<file path="src/rtl/mem_pkg.sv">
// Shared memory-system definitions used by the 8008 core, the RAM access
// controller and the block RAM wrapper.
package mem_pkg;

  typedef enum logic [2:0] {
    IDLE,
    WRITE,
    HOLD,
    READ_WAIT,
    DONE,
    CLEAR
  } state_t;

  localparam logic [7:0] UNMAPPED_READ_VALUE = 8'hff;

  localparam int DEFAULT_ADDRESS_WIDTH = 14;
  localparam int DEFAULT_RAM_DEPTH     = 2048;

endpackage

</file>
<file path="src/rtl/ram_access_ctrl.sv">
// Single-outstanding-request bus initiator between the 8008 memory cycle logic
// and block RAM. Optional power-on RAM sweep is enabled with `define RAM_CLEAR_EN.
module ram_access_ctrl
  import mem_pkg::*;
#(
  parameter int ADDRESS_WIDTH = DEFAULT_ADDRESS_WIDTH,
  parameter int RAM_DEPTH     = DEFAULT_RAM_DEPTH,
  parameter int READ_LATENCY  = 2
) (
  input  logic                     clk,
  input  logic                     reset,
  input  logic                     cpu_req,
  input  logic                     cpu_write,
  input  logic [ADDRESS_WIDTH-1:0] cpu_address,
  input  logic [7:0]               cpu_data_in,
  output logic [7:0]               cpu_data_out,
  output logic                     cpu_ready,
  output logic                     busy,
  output logic [ADDRESS_WIDTH-1:0] ram_address,
  output logic [7:0]               ram_data_out,
  input  logic [7:0]               ram_data_in,
  output logic                     ram_write_enable
);

  localparam logic [ADDRESS_WIDTH:0] DEPTH_LIMIT = RAM_DEPTH[ADDRESS_WIDTH:0];
  // The wait counter is loaded at the accepting edge, so it sits one above the
  // "latency minus one" value during the first READ_WAIT cycle.
  localparam logic [2:0] WAIT_LOAD = 3'(READ_LATENCY);

  state_t                   state_q, state_d;
  logic [2:0]               wait_q, wait_d;
  logic [7:0]               cpu_data_out_d;
  logic                     cpu_ready_d;
  logic                     busy_d;
  logic [ADDRESS_WIDTH-1:0] ram_address_d;
  logic [7:0]               ram_data_out_d;
  logic                     ram_write_enable_d;
  logic                     addr_mapped;

`ifdef RAM_CLEAR_EN
  logic [ADDRESS_WIDTH:0]   sweep_q, sweep_d;
`endif

  assign addr_mapped = ({1'b0, cpu_address} < DEPTH_LIMIT);

  always_comb begin
    state_d            = state_q;
    wait_d             = wait_q;
    cpu_data_out_d     = cpu_data_out;
    ram_address_d      = ram_address;
    ram_data_out_d     = ram_data_out;
    ram_write_enable_d = 1'b0;
`ifdef RAM_CLEAR_EN
    sweep_d            = sweep_q;
`endif

    case (state_q)
      IDLE: begin
        if (cpu_req) begin
          ram_address_d  = cpu_address;
          ram_data_out_d = cpu_data_in;
          if (!addr_mapped) begin
            state_d = DONE;
            if (!cpu_write) cpu_data_out_d = UNMAPPED_READ_VALUE;
          end else if (cpu_write) begin
            state_d            = WRITE;
            ram_write_enable_d = 1'b1;
          end else begin
            state_d = READ_WAIT;
            wait_d  = WAIT_LOAD;
          end
        end
      end
      WRITE:     state_d = HOLD;
      HOLD:      state_d = DONE;
      READ_WAIT: begin
        if (wait_q == 3'd0) begin
          cpu_data_out_d = ram_data_in;
          state_d        = DONE;
        end else begin
          wait_d = wait_q - 3'd1;
        end
      end
      DONE:      state_d = IDLE;
`ifdef RAM_CLEAR_EN
      // One zero write per cycle; leave once the last populated byte is done.
      CLEAR: begin
        if (sweep_q < DEPTH_LIMIT) begin
          ram_address_d      = sweep_q[ADDRESS_WIDTH-1:0];
          ram_data_out_d     = 8'h00;
          ram_write_enable_d = 1'b1;
          sweep_d            = sweep_q + (ADDRESS_WIDTH+1)'(1);
        end else begin
          state_d = IDLE;
        end
      end
`else
      CLEAR:     state_d = IDLE;
`endif
      default:   state_d = IDLE;
    endcase

    cpu_ready_d = (state_d == DONE);
    busy_d      = (state_d != IDLE);
  end

  always_ff @(posedge clk) begin
    if (reset) begin
`ifdef RAM_CLEAR_EN
      state_q <= CLEAR;
      busy    <= 1'b1;
      sweep_q <= '0;
`else
      state_q <= IDLE;
      busy    <= 1'b0;
`endif
      wait_q           <= '0;
      cpu_data_out     <= 8'h00;
      cpu_ready        <= 1'b0;
      ram_address      <= '0;
      ram_data_out     <= 8'h00;
      ram_write_enable <= 1'b0;
    end else begin
`ifdef RAM_CLEAR_EN
      sweep_q <= sweep_d;
`endif
      state_q          <= state_d;
      busy             <= busy_d;
      wait_q           <= wait_d;
      cpu_data_out     <= cpu_data_out_d;
      cpu_ready        <= cpu_ready_d;
      ram_address      <= ram_address_d;
      ram_data_out     <= ram_data_out_d;
      ram_write_enable <= ram_write_enable_d;
    end
  end

endmodule
</file>
<file path="config.mk">
export PLATFORM = asap7
export DESIGN_NAME = ram_access_ctrl
export DESIGN_NICKNAME = d
export VERILOG_FILES = /design/src/rtl/mem_pkg.sv /design/src/rtl/ram_access_ctrl.sv
export SDC_FILE = /design/constraint.sdc
export NUM_CORES = 1
export LEC_CHECK = 0
export BUFFER_PORTS_ARGS = -buffer_cell BUFx2_ASAP7_75t_R
export CAP_MARGIN = 20
export CORE_UTILIZATION = 54
export CORNER = TC
export DETAILED_ROUTE_END_ITERATION = 8
export MAX_ROUTING_LAYER = M5
export PLACE_DENSITY = 0.86
export SLEW_MARGIN = 15
export SYNTH_ARGS = -nofsm -noshare
export SYNTH_HDL_FRONTEND = slang
export SYNTH_SLANG_ARGS = --single-unit
</file>
<file path="constraint.sdc">
# times in ps, capacitances in fF
create_clock -name clk -period 550 [get_ports clk]
set_input_delay 110 -clock clk [delete_from_list [all_inputs] [get_ports clk]]
set_output_delay 110 -clock clk [all_outputs]
set_load 10 [all_outputs]
</file>
==> metrics.log, run 1 <==
[metrics] result of the run: complete, no violations
[metrics] via count of the first global-routing pass: 1,683
[metrics] cell count after synthesis: 180
[metrics] Fin Clk Skew: 4.63 ps
[metrics] count of cells resized by post-cts repair: 0
[metrics] min Tclk post-route: 322 ps
[metrics] leading cell type in the layout, fill and taps excluded: BUFx2
[metrics] share of layout cells above drive strength 1: between 50 and 60%
[metrics] total negative setup slack: 0 ps
[metrics] Mapped Nets: 214
[metrics] clock insertion delay at the later pin of the skew report: 52 ps
[metrics] share of the synthesized area in the top cell type: 46.9%
[metrics] most frequent cells in the layout: BUFx2 (72), INVx1 (45), DFFHQNx1 (38)
[metrics] number of remaining DRC errors: 0
[metrics] critical-path maximum fanout: 10
[metrics] max-slew headroom at the worst pin: 52.3%
[metrics] number of cells in the design after placement: 284
[metrics] power density over the cells: 6490 mW/mm2
[metrics] static leakage: 24.5 nW
[metrics] Slew Limit Fails: 0
[metrics] number of CTS-inserted buffers: 5
[metrics] element type at the critical path start: flip-flop
[metrics] ports placed on the boundary: 67
[metrics] Die Height: 8.62 um
[metrics] count of vias placed by the detailed router: 1,699
[metrics] vias per inst: 5.82
[metrics] cells taking the most area after synthesis: DFFHQNx1 (47%), OA211x2 (12%), OR2x2 (8.5%)
[metrics] Max Fclk: 3.11 GHz
[metrics] number of iterations in the first detailed-routing pass: 3
[metrics] Clock Root Buffer: BUFx2
[metrics] final worst hold slack: 51.0 ps
[metrics] proportion of synthesized chip area in sequential cells: 46.9%
[metrics] maximum number of pins on one net before global-route repair: 29
[metrics] clock-pin slew reported for the worst setup and hold paths after clock tree synthesis: 33 ps
[metrics] layout net count: 277
[metrics] Final Setup Violations: 0
[metrics] nature of the critical path endpoint: output port
[metrics] synthesis warning total: 1
[metrics] hpwl dp: 317 um
[metrics] x dimension of the die: 8.62 um
[metrics] pre-CTS setup slack: 221 ps
[metrics] initial cell density of the core: 55.4%
[metrics] clock tree from TritonCTS: done
[metrics] global placement routability congestion: 0.556
[metrics] number of max-capacitance violations reported: 0
[metrics] number of library cell types mapped by synthesis: 27
[metrics] type of the most critical hold path: flip-flop to flip-flop
[metrics] global-route wire length before repair: 701 um
[metrics] routed wirelength normalized by instance count: 1.43 um
[metrics] grt ovf: 0
[metrics] total of flip-flops plus latches after synthesis: 38
[metrics] P&R area growth vs syn: 25.7%
[metrics] CTS H-tree depth: 2
[metrics] deepest clock path buffer count: 2
[metrics] Crit path arrival time: 212 ps
[metrics] cell type with the highest aggregate area in the netlist: DFFHQNx1
[metrics] global routing usage summed across all routing layers: 9.48%
[metrics] largest voltage drop on the vdd net: 1.36 mV
[metrics] count of input and output buffers: 66
[metrics] total wirelength of the detailed-routed design: roughly 420 um
[metrics] worst-case setup margin in the final layout: 228 ps
[metrics] combined area of all synthesized cells: 23.6 um2
[metrics] non-filler instance count after layout: roughly 290
[metrics] share of the clock period used by the worst path: 58.5%
[metrics] num rows: 24
[metrics] WS Path Type: flip-flop to output port
[metrics] hold buffer count at cts: 0
[metrics] post-CTS setup buffers: 0
[metrics] iteration-0 DRC count of the detailed router: 50
[metrics] average instance area after synthesis: 0.131 um2
[metrics] RSZ-0062 raised after global routing: false
[metrics] area inside the core boundary: 42.7 um2
[metrics] hold violation count in the final report: 0
[metrics] antenna violation net count after detailed routing: 0
[metrics] required arrival time at the worst endpoint: 440 ps
[metrics] Worst Max-Slew Pin Slew: 153 ps
[metrics] total inserted antenna cells: 0
[metrics] clock sinks: 38
[metrics] area enclosed by the die boundary: 74.2 um2
layer usage:
metal  track usage, %  vias up  routed length, um
M7                  -        -                  0
M6                  -        0                  0
M5               3.68        0                 25
M4               3.35       37                 41
M3               12.6      118                183
M2               16.3      830                167
M1                  -      714                  -
sequential cells by signal, indices dropped and copies added, names as in the netlist:
signal,flops
cpu_data_out,8
ram_data_out,8
wait_q,3
state_q,3
busy,1
ram_address,14
ram_write_enable,1
critical path, stage by stage, from the launching register on:
cell and delay [ps]:
DFFHQNx1 83, INVx1 31, BUFx2 44
path summary, 6_finish.rpt:
kind | from | end | slack, ps | cells after the start
worst max-delay path | state_q[2] | cpu_ready | 228 | 2
worst min-delay path | wait_q[2] | wait_q[2] | 51 | 1
worst max register to register | wait_q[0] | cpu_data_out[3] | 267 | 4
worst min register to register | wait_q[2] | wait_q[2] | 51 | 1
through the flow:
stage	area, um2	utilization [%]	total power, mW
detailed placement	29.0	67.8	0.149
global route	29.7	69.6	0.198
global placement	29.0	67.8	0.149
finish	29.7	69.6	0.193
CTS	29.7	69.6	0.194
floorplan	23.6	-	0.138
layout make-up:
cell class / count / area (um2)
clock buffer: 8 / 0.758
fill: 220 / 13.0
inverter: 46 / 2.03
multi-input combinational: 86 / 9.64
sequential: 38 / 11.1
tap: 48 / 1.40
timing repair buffer: 66 / 4.81
power breakdown:
group	switching (mW)	total, mW	internal, mW
registers	0.00258	0.0912	0.0886
logic	0.0348	0.0546	0.0198
clock network	0.0252	0.0471	0.0219
total	0.0626	0.193	0.130
synthesized netlist by cell type:
| cell type | number |
|---|---|
| INVx1 | 45 |
| OR5x1 | 1 |
| INVx2 | 1 |
| AOI211x1 | 1 |
| AO21x1 | 3 |
| OR4x1 | 1 |
| AND4x1 | 2 |
| DFFHQNx1 | 38 |
| OR2x2 | 23 |
| NAND2x1 | 3 |
| AO32x1 | 1 |
| OR3x1 | 1 |
| OA211x2 | 25 |
| AOI21x1 | 3 |
| OAI21x1 | 1 |
| BUFx3 | 1 |
| NOR2x1 | 2 |
| AND3x1 | 3 |
| AND2x2 | 3 |
| AND3x2 | 1 |
| AND4x2 | 1 |
| BUFx2 | 7 |
| BUFx6f | 2 |
| AOI221x1 | 8 |
| NOR3x1 | 1 |
| AO21x2 | 1 |
| OA21x2 | 1 |
logic make-up after synthesis:
kind of cell	count (synthesis)	share of synthesized area (%)
compound gates	44	24.4
buf+inv	56	12.3
flops	38	46.9
simple gates	42	16.3
(Power assumes the default switching activity.)
==> run 2, diff against run 1 <==
ABC_AREA = 1   (was unset)
CORE_UTILIZATION = 46   (was 54)
PLACE_DENSITY = 0.77   (was 0.86)
clock period = 285 ps   (was 550 ps; I/O delays follow)
==> run 2 against run 1 <==
Compared with the run above:
- hold slack lost 30 ps
- largest power group unchanged
- final cell count rose by 9.6%
- sequential power grew 95%
- via count up 13%
- clock-buffer cell count fell by 1
- sequential share of layout area down 3.0 points
==> metrics.log, run 2 <==
[metrics] total negative setup slack: 0 ps (unchanged)
[metrics] proportion of synthesized chip area in sequential cells: 42.6% (was 46.9%)
[metrics] required arrival time at the worst endpoint: 228 ps (was 440 ps)
[metrics] cells taking the most area after synthesis: DFFHQNx1 (43%), OA211x2 (9.9%), OR4x1 (8.2%) (was DFFHQNx1 (47%), OA211x2 (12%), OR2x2 (8.5%))
[metrics] final worst hold slack: 20.8 ps (was 51.0 ps)
[metrics] Die Height: 9.52 um (was 8.62 um)
[metrics] Final Instance Area: 32.3 um2 (was 29.7 um2)
[metrics] cell type with the highest aggregate area in the netlist: DFFHQNx1 (unchanged)
[metrics] clock sinks: 38 (unchanged)
[metrics] count of input and output buffers: 66 (unchanged)
[metrics] global-route wire length before repair: 828 um (was 701 um)
[metrics] Mapped Nets: 235 (was 214)
[metrics] hold violation count in the final report: 0 (unchanged)
[metrics] non-filler instance count after layout: 320 (was 292)
[metrics] launching instance or port of the critical path: state_q[2] (unchanged)
[metrics] synthesis warning total: 1 (unchanged)
[metrics] combined area of all synthesized cells: 26.0 um2 (was 23.6 um2)
[metrics] Crit path arrival time: 212 ps (about the same)
[metrics] RSZ-0062 raised after global routing: false (unchanged)
[metrics] number of iterations in the first detailed-routing pass: 3 (unchanged)
[metrics] share of async-settable or async-resettable flops after synthesis: 0% (unchanged)
[metrics] number of max-capacitance violations reported: 0 (unchanged)
[metrics] number of cells in the design after placement: 312 (was 284)
[metrics] final core utilization: 59.4% (was 69.6%)
[metrics] post-CTS setup buffers: 0 (unchanged)
[metrics] CP max-delay cell: DFFHQNx1 (unchanged)
[metrics] Top Registers: ram_address (14), cpu_data_out (8), ram_data_out (8) (unchanged)
[metrics] Slew Limit Fails: 0 (unchanged)
[metrics] number of library cell types mapped by synthesis: 23 (was 27)
[metrics] via count of the first global-routing pass: 1,879 (was 1,683)
[metrics] x dimension of the die: 9.52 um (was 8.62 um)
[metrics] commonest cells in the netlist: INVx1 (43), DFFHQNx1 (38), OA211x2 (22) (was INVx1 (45), DFFHQNx1 (38), OA211x2 (25))
[metrics] power density over the cells: 11,400 mW/mm2 (was 6490 mW/mm2)
[metrics] total wirelength of the detailed-routed design: 494 um (was 418 um)
[metrics] hold buffer count at cts: 0 (unchanged)
[metrics] global placement routability congestion: 0.535 (was 0.556)
[metrics] initial cell density of the core: 47.9% (was 55.4%)
[metrics] reg-to-reg slack, setup: 37 ps (was 267 ps)
[metrics] DP Area: 31.7 um2 (was 29.0 um2)
[metrics] number of CTS-inserted buffers: 5 (unchanged)
[metrics] routed wirelength normalized by instance count: 1.54 um (was 1.43 um)
[metrics] area inside the core boundary: 54.3 um2 (was 42.7 um2)
[metrics] P&R area growth vs syn: 24.1% (was 25.7%)
[metrics] register with the highest flop count: ram_address (unchanged)
[metrics] clock-pin slew reported for the worst setup and hold paths after clock tree synthesis: 34 ps (was 33 ps)
[metrics] average instance area after synthesis: 0.129 um2 (was 0.131 um2)
[metrics] M4 routed wirelength: 51 um (was 41 um)
[metrics] vias per inst: 6.02 (was 5.82)
[metrics] share of layout cells above drive strength 1: 41.7% (was 53.3%)
[metrics] area enclosed by the die boundary: 90.6 um2 (was 74.2 um2)
[metrics] worst setup path endpoint: cpu_ready (unchanged)
[metrics] ports placed on the boundary: 67 (unchanged)
[metrics] grt ovf: 0 (unchanged)
[metrics] largest voltage drop on the vdd net: 1.93 mV (was 1.36 mV)
[metrics] count of vias placed by the detailed router: 1,926 (was 1,699)
[metrics] element type at the critical path start: flip-flop (unchanged)
[metrics] deepest clock path buffer count: 2 (unchanged)
[metrics] total of flip-flops plus latches after synthesis: 38 (unchanged)
[metrics] WS Path Type: flip-flop to output port (unchanged)
[metrics] top-count cell post-synth: INVx1 (unchanged)
[metrics] nature of the critical path endpoint: output port (unchanged)
[metrics] most frequent cells in the layout: BUFx2 (73), INVx1 (43), DFFHQNx1 (38) (was BUFx2 (72), INVx1 (45), DFFHQNx1 (38))
[metrics] DRT M2 WL: 194 um (was 167 um)
[metrics] flip-flop count of the largest register, all copies and words added: 14 (unchanged)
[metrics] hpwl dp: 381 um (was 317 um)
[metrics] clock insertion delay at the later pin of the skew report: 52 ps (about the same)
[metrics] r2r endpoint: cpu_data_out[4] (was cpu_data_out[3])
[metrics] length in cells of the worst reg-to-reg path: 6 (was 4)
[metrics] Fin Clk Skew: 4.50 ps (was 4.63 ps)
[metrics] clock tree from TritonCTS: done (unchanged)
[metrics] share of the synthesized area in the top cell type: 42.6% (was 46.9%)
[metrics] CTS H-tree depth: 2 (unchanged)
[metrics] iteration-0 DRC count of the detailed router: 33 (was 50)
[metrics] static leakage: 26.1 nW (was 24.5 nW)
[metrics] num rows: 27 (was 24)
[metrics] share of the clock period used by the worst path: between 90% and 100%
[metrics] max-slew headroom at the worst pin: 67.5% (was 52.3%)
[metrics] type of the most critical hold path: input port to flip-flop (was flip-flop to flip-flop)
[metrics] global routing usage summed across all routing layers: 9.33% (was 9.48%)
[metrics] result of the run: complete, no violations (unchanged)
[metrics] count of cells resized by post-cts repair: 0 (unchanged)
[metrics] Post-synth top flop: DFFHQNx1 (unchanged)
[metrics] cell count after synthesis: 201 (was 180)
[metrics] maximum number of pins on one net before global-route repair: 34 (was 29)
[metrics] Worst Max-Slew Pin Slew: 104 ps (was 153 ps)
[metrics] critical-path maximum fanout: 5 (was 10)
[metrics] total inserted antenna cells: 0 (unchanged)
[metrics] Final Setup Violations: 0 (unchanged)
[metrics] antenna violation net count after detailed routing: 0 (unchanged)
[metrics] leading cell type in the layout, fill and taps excluded: BUFx2 (unchanged)
[metrics] routed length on M3: 206 um (was 183 um)
[metrics] layout net count: 299 (was 277)
[metrics] Clock Root Buffer: BUFx2 (unchanged)
[metrics] CP Cell Sequence: INVx1 > BUFx2 (unchanged)
[metrics] Max Fclk: 3.72 GHz
[metrics] startpoint of the worst register-to-register path: state_q[0] (was wait_q[0])
[metrics] number of remaining DRC errors: 0 (unchanged)
[metrics] min Tclk post-route: 269 ps
[metrics] largest stage delay on the critical path: 86 ps (was 83 ps)
run 2: critical path, delay by kind of cell (launching register included):
kind / cells / cell delay, ps
buffers and inverters: 2 / 72
DFF: 1 / 86
run 2: stage by stage:
step           setup WS, ps  power, mW
2_1_floorplan          70.4      0.274
3_3_place_gp           44.6      0.299
3_5_place_dp           40.5      0.299
4_1_cts                15.1      0.370
5_1_grt                7.91      0.379
6_report               16.4      0.369
run 2: area by class of cell:
type	instances	area, um2
Inverter	45	2.01
Tap cell	54	1.57
Multi-Input combinational cell	104	11.8
Clock buffer	7	0.510
Fill cell	297	22.0
Sequential cell	38	11.1
Timing Repair Buffer	71	5.25
Clock inverter	1	0.0729
run 2: worst min-delay path by stage:
stage,start,to,slack (ps),cells after the start
3_3_place_gp,cpu_data_out[3],cpu_data_out[3],53,1
2_1_floorplan,cpu_data_out[7],cpu_data_out[7],51,1
4_1_cts,ram_data_in[6],cpu_data_out[6],20,3
6_report,reset,busy,21,2
5_1_grt,reset,busy,17,2
3_5_place_dp,cpu_data_out[1],cpu_data_out[1],53,1
run 2: metal layers:
| layer | global-route usage [%] | up-vias | part of all wire (%) |
|---|---|---|---|
| M1 | - | 798 | - |
| M4 | 2.76 | 40 | 10 |
| M7 | - | - | 0 |
| M3 | 12.1 | 136 | 42 |
| M6 | - | 0 | 0 |
| M2 | 16.3 | 952 | 39 |
| M5 | 4.46 | 0 | 8.5 |
run 2: cells by family (layout without fill, tap and decap cells):
group	after synthesis	count (layout)	synth area share, %
buffers and inverters	59	124	12.1
AO/OA/AOI/OAI	51	51	22.7
AND/OR/NAND/NOR	53	53	22.6
flip-flops	38	38	42.6
run 2: where the power goes:
part / switching [mW] / internal (mW) / total [mW]
clock network: 0.0503 / 0.0262 / 0.0765
registers: 0.00607 / 0.172 / 0.178
logic: 0.0772 / 0.0367 / 0.114
total: 0.134 / 0.235 / 0.369
==> run 3, diff against run 2 <==
CORE_ASPECT_RATIO = 1.75   (was unset)
CORE_UTILIZATION = 48   (was 46)
CTS_BUF_LIST = BUFx8_ASAP7_75t_R   (was unset)
PLACE_DENSITY = 0.8   (was 0.77)
==> run 3 against run 2 <==
Compared with the run above:
- maximum frequency up 6.1%
- non-clock buffer count is 2 higher
- global-route usage up 0.22 points
- combinational power hardly changed
- sequential cell count unchanged
- cell area rose by 3.9%
- clock skew fell by 2.6 ps
- final cell count grew 5.6%
- critical endpoint unchanged
- largest power group unchanged
==> metrics.log, run 3 (same netlist as run 2, synthesis figures left out) <==
[metrics] result of the run: complete, no violations (unchanged)
[metrics] element type at the critical path start: flip-flop (unchanged)
[metrics] multi-input combinational cell area: 11.8 um2 (unchanged)
[metrics] CTS H-tree depth: 2 (unchanged)
[metrics] Top Registers: ram_address (14), cpu_data_out (8), ram_data_out (8) (unchanged)
[metrics] nature of the critical path endpoint: output port (unchanged)
[metrics] leading cell type in the layout, fill and taps excluded: BUFx2 (unchanged)
[metrics] number of max-capacitance violations reported: 0 (unchanged)
[metrics] area enclosed by the die boundary: 88.8 um2 (was 90.6 um2)
[metrics] type of the most critical hold path: input port to flip-flop (unchanged)
[metrics] combined buffer and inverter count along the critical path: 3 (was 2)
[metrics] post-CTS setup buffers: 0 (unchanged)
[metrics] global-route wire length before repair: 851 um (was 828 um)
[metrics] Clock Root Buffer: BUFx8 (was BUFx2)
[metrics] Switching Fraction: 32.9% (was 36.2%)
[metrics] total wirelength of the detailed-routed design: 501 um (was 494 um)
[metrics] num rows: 35 (was 27)
[metrics] non-filler instance count after layout: 338 (was 320)
[metrics] count of cells resized by post-cts repair: 0 (unchanged)
[metrics] delay-heaviest family, CP: buffers and inverters (was flip-flops)
[metrics] global routing usage summed across all routing layers: 9.55% (was 9.33%)
[metrics] Slew Limit Fails: 0 (unchanged)
[metrics] count of input and output buffers: 66 (unchanged)
[metrics] pre-CTS setup slack: 40.6 ps (was 40.5 ps)
[metrics] storage element area: 11.1 um2 (unchanged)
[metrics] WS Path Type: flip-flop to output port (unchanged)
[metrics] internal portion of total power: 0.285 mW (was 0.235 mW)
[metrics] Crit path arrival time: 196 ps (was 212 ps)
[metrics] hold violation count in the final report: 0 (unchanged)
[metrics] power density over the cells: 12,700 mW/mm2 (was 11,400 mW/mm2)
[metrics] CP Cell Sequence: BUFx3 > INVx1 > BUFx2 (was INVx1 > BUFx2)
[metrics] number of iterations in the first detailed-routing pass: 4 (was 3)
[metrics] Comb pwr share: 27.1% (was 30.9%)
[metrics] x dimension of the die: 7.57 um (was 9.52 um)
[metrics] largest stage delay on the critical path: 59 ps (was 86 ps)
[metrics] antenna violation net count after detailed routing: 0 (unchanged)
[metrics] Worst Max-Slew Pin Slew: 101 ps (was 104 ps)
[metrics] worst-case setup margin in the final layout: 31.9 ps (was 16.4 ps)
[metrics] RSZ-0062 raised after global routing: false (unchanged)
[metrics] part of the power in the clock network: 30.7% (was 20.8%)
[metrics] required arrival time at the worst endpoint: 228 ps (about the same)
[metrics] Final Setup Violations: 0 (unchanged)
[metrics] CP max-delay cell: DFFHQNx1 (unchanged)
[metrics] area inside the core boundary: 52.1 um2 (was 54.3 um2)
[metrics] vias per inst: 5.70 (was 6.02)
[metrics] number of remaining DRC errors: 0 (unchanged)
[metrics] flip-flop count of the largest register, all copies and words added: 14 (unchanged)
[metrics] hold buffer count at cts: 0 (unchanged)
[metrics] clock insertion delay at the later pin of the skew report: 47 ps (was 52 ps)
[metrics] number of CTS-inserted buffers: 5 (unchanged)
[metrics] critical-path maximum fanout: 4 (was 5)
[metrics] count of vias placed by the detailed router: 1,926 (unchanged)
[metrics] routed wirelength normalized by instance count: 1.48 um (was 1.54 um)
[metrics] clock-pin slew reported for the worst setup and hold paths after clock tree synthesis: 15 ps (was 34 ps)
[metrics] share of the clock period used by the worst path: 88.8% (was 94.3%)
[metrics] layout net count: 301 (was 299)
[metrics] largest voltage drop on the vdd net: 6.40 mV (was 1.93 mV)
[metrics] grt ovf: 0 (unchanged)
[metrics] P&R area growth vs syn: 28.9% (was 24.1%)
[metrics] Max Fclk: 3.95 GHz (was 3.72 GHz)
[metrics] share of layout cells above drive strength 1: 42.2% (was 41.7%)
[metrics] clock sinks: 38 (unchanged)
[metrics] final worst hold slack: 30.6 ps (was 20.8 ps)
[metrics] register with the highest flop count: ram_address (unchanged)
[metrics] Die Height: 11.7 um (was 9.52 um)
[metrics] ports placed on the boundary: 67 (unchanged)
[metrics] most frequent cells in the layout: BUFx2 (66), INVx1 (43), DFFHQNx1 (38) (was BUFx2 (73), INVx1 (43), DFFHQNx1 (38))
[metrics] via count of the first global-routing pass: 1,995 (was 1,879)
[metrics] total negative setup slack: 0 ps (unchanged)
[metrics] max-slew headroom at the worst pin: 68.5% (was 67.5%)
[metrics] number of cells in the design after placement: 330 (was 312)
[metrics] Fin Clk Skew: 1.89 ps (was 4.50 ps)
[metrics] total inserted antenna cells: 0 (unchanged)
[metrics] global placement routability congestion: 0.584 (was 0.535)
[metrics] Tot Pwr: 0.425 mW (was 0.369 mW)
[metrics] static leakage: 27.4 nW (was 26.1 nW)
[metrics] maximum number of pins on one net before global-route repair: 34 (unchanged)
[metrics] clock tree from TritonCTS: done (unchanged)
[metrics] sequential cell fraction of total power: 42.2% (was 48.3%)
[metrics] iteration-0 DRC count of the detailed router: 19 (was 33)
[metrics] deepest clock path buffer count: 2 (unchanged)
[metrics] net load switching power: 0.140 mW (was 0.134 mW)
[metrics] hpwl dp: 400 um (was 381 um)
[metrics] fill cell count: 284 (was 297)
[metrics] min Tclk post-route: 253 ps (was 269 ps)
[metrics] initial cell density of the core: 50.0% (was 47.9%)
-- run 3: changes by cell type in the layout (fill, tap and decap cells not counted) --
cell / previous run / this run
BUFx2: 73 / 66
INVx3: 2 / 3
BUFx3: 5 / 7
BUFx8: 0 / 6
-- run 3: layer usage --
| metal | part of all wire (%) | up-vias | routed length, um | track usage [%] |
|---|---|---|---|---|
| M1 | - | 802 | - | - |
| M2 | 34 | 958 | 172 | 13.7 |
| M3 | 51 | 117 | 256 | 15.6 |
| M4 | 6.6 | 49 | 33 | 2.53 |
| M5 | 7.6 | 0 | 38 | 4.05 |
| M6 | 0 | 0 | 0 | - |
| M7 | 0 | - | 0 | - |
-- run 3: area by class of cell --
class / count / area share [%]
clock buffer: 6 / 3.13
clock inverter: 2 / 0.435
inverter: 45 / 6.00
multi-input combinational: 104 / 35.2
sequential: 38 / 33.0
tap: 70 / 6.08
timing repair buffer: 73 / 16.2
-- run 3: worst paths after layout --
| path | start | end | slack, ps | depth (start not counted) |
|---|---|---|---|---|
| max | state_q[2] | cpu_ready | 32 | 3 |
| min | reset | wait_q[0] | 31 | 2 |
| max reg2reg | state_q[0] | ram_data_out[1] | 38 | 4 |
| min reg2reg | cpu_data_out[5] | cpu_data_out[5] | 53 | 1 |
-- run 3: stage by stage --
| step | utilization, % | cell area [um2] |
|---|---|---|
| 6_report | 64.5 | 33.5 |
| 5_1_grt | 64.5 | 33.5 |
| 4_1_cts | 64.5 | 33.5 |
| 3_5_place_dp | 62.2 | 32.4 |
| 3_3_place_gp | 62.2 | 32.4 |
| 2_1_floorplan | - | 26.0 |
-- run 3: power groups by stage --
stage	registers, mW	logic [mW]	clock network (mW)
2_1_floorplan	0.184	0.0906	0
3_3_place_gp	0.184	0.115	0
3_5_place_dp	0.185	0.116	0
4_1_cts	0.180	0.116	0.132
5_1_grt	0.180	0.119	0.136
6_report	0.180	0.115	0.131
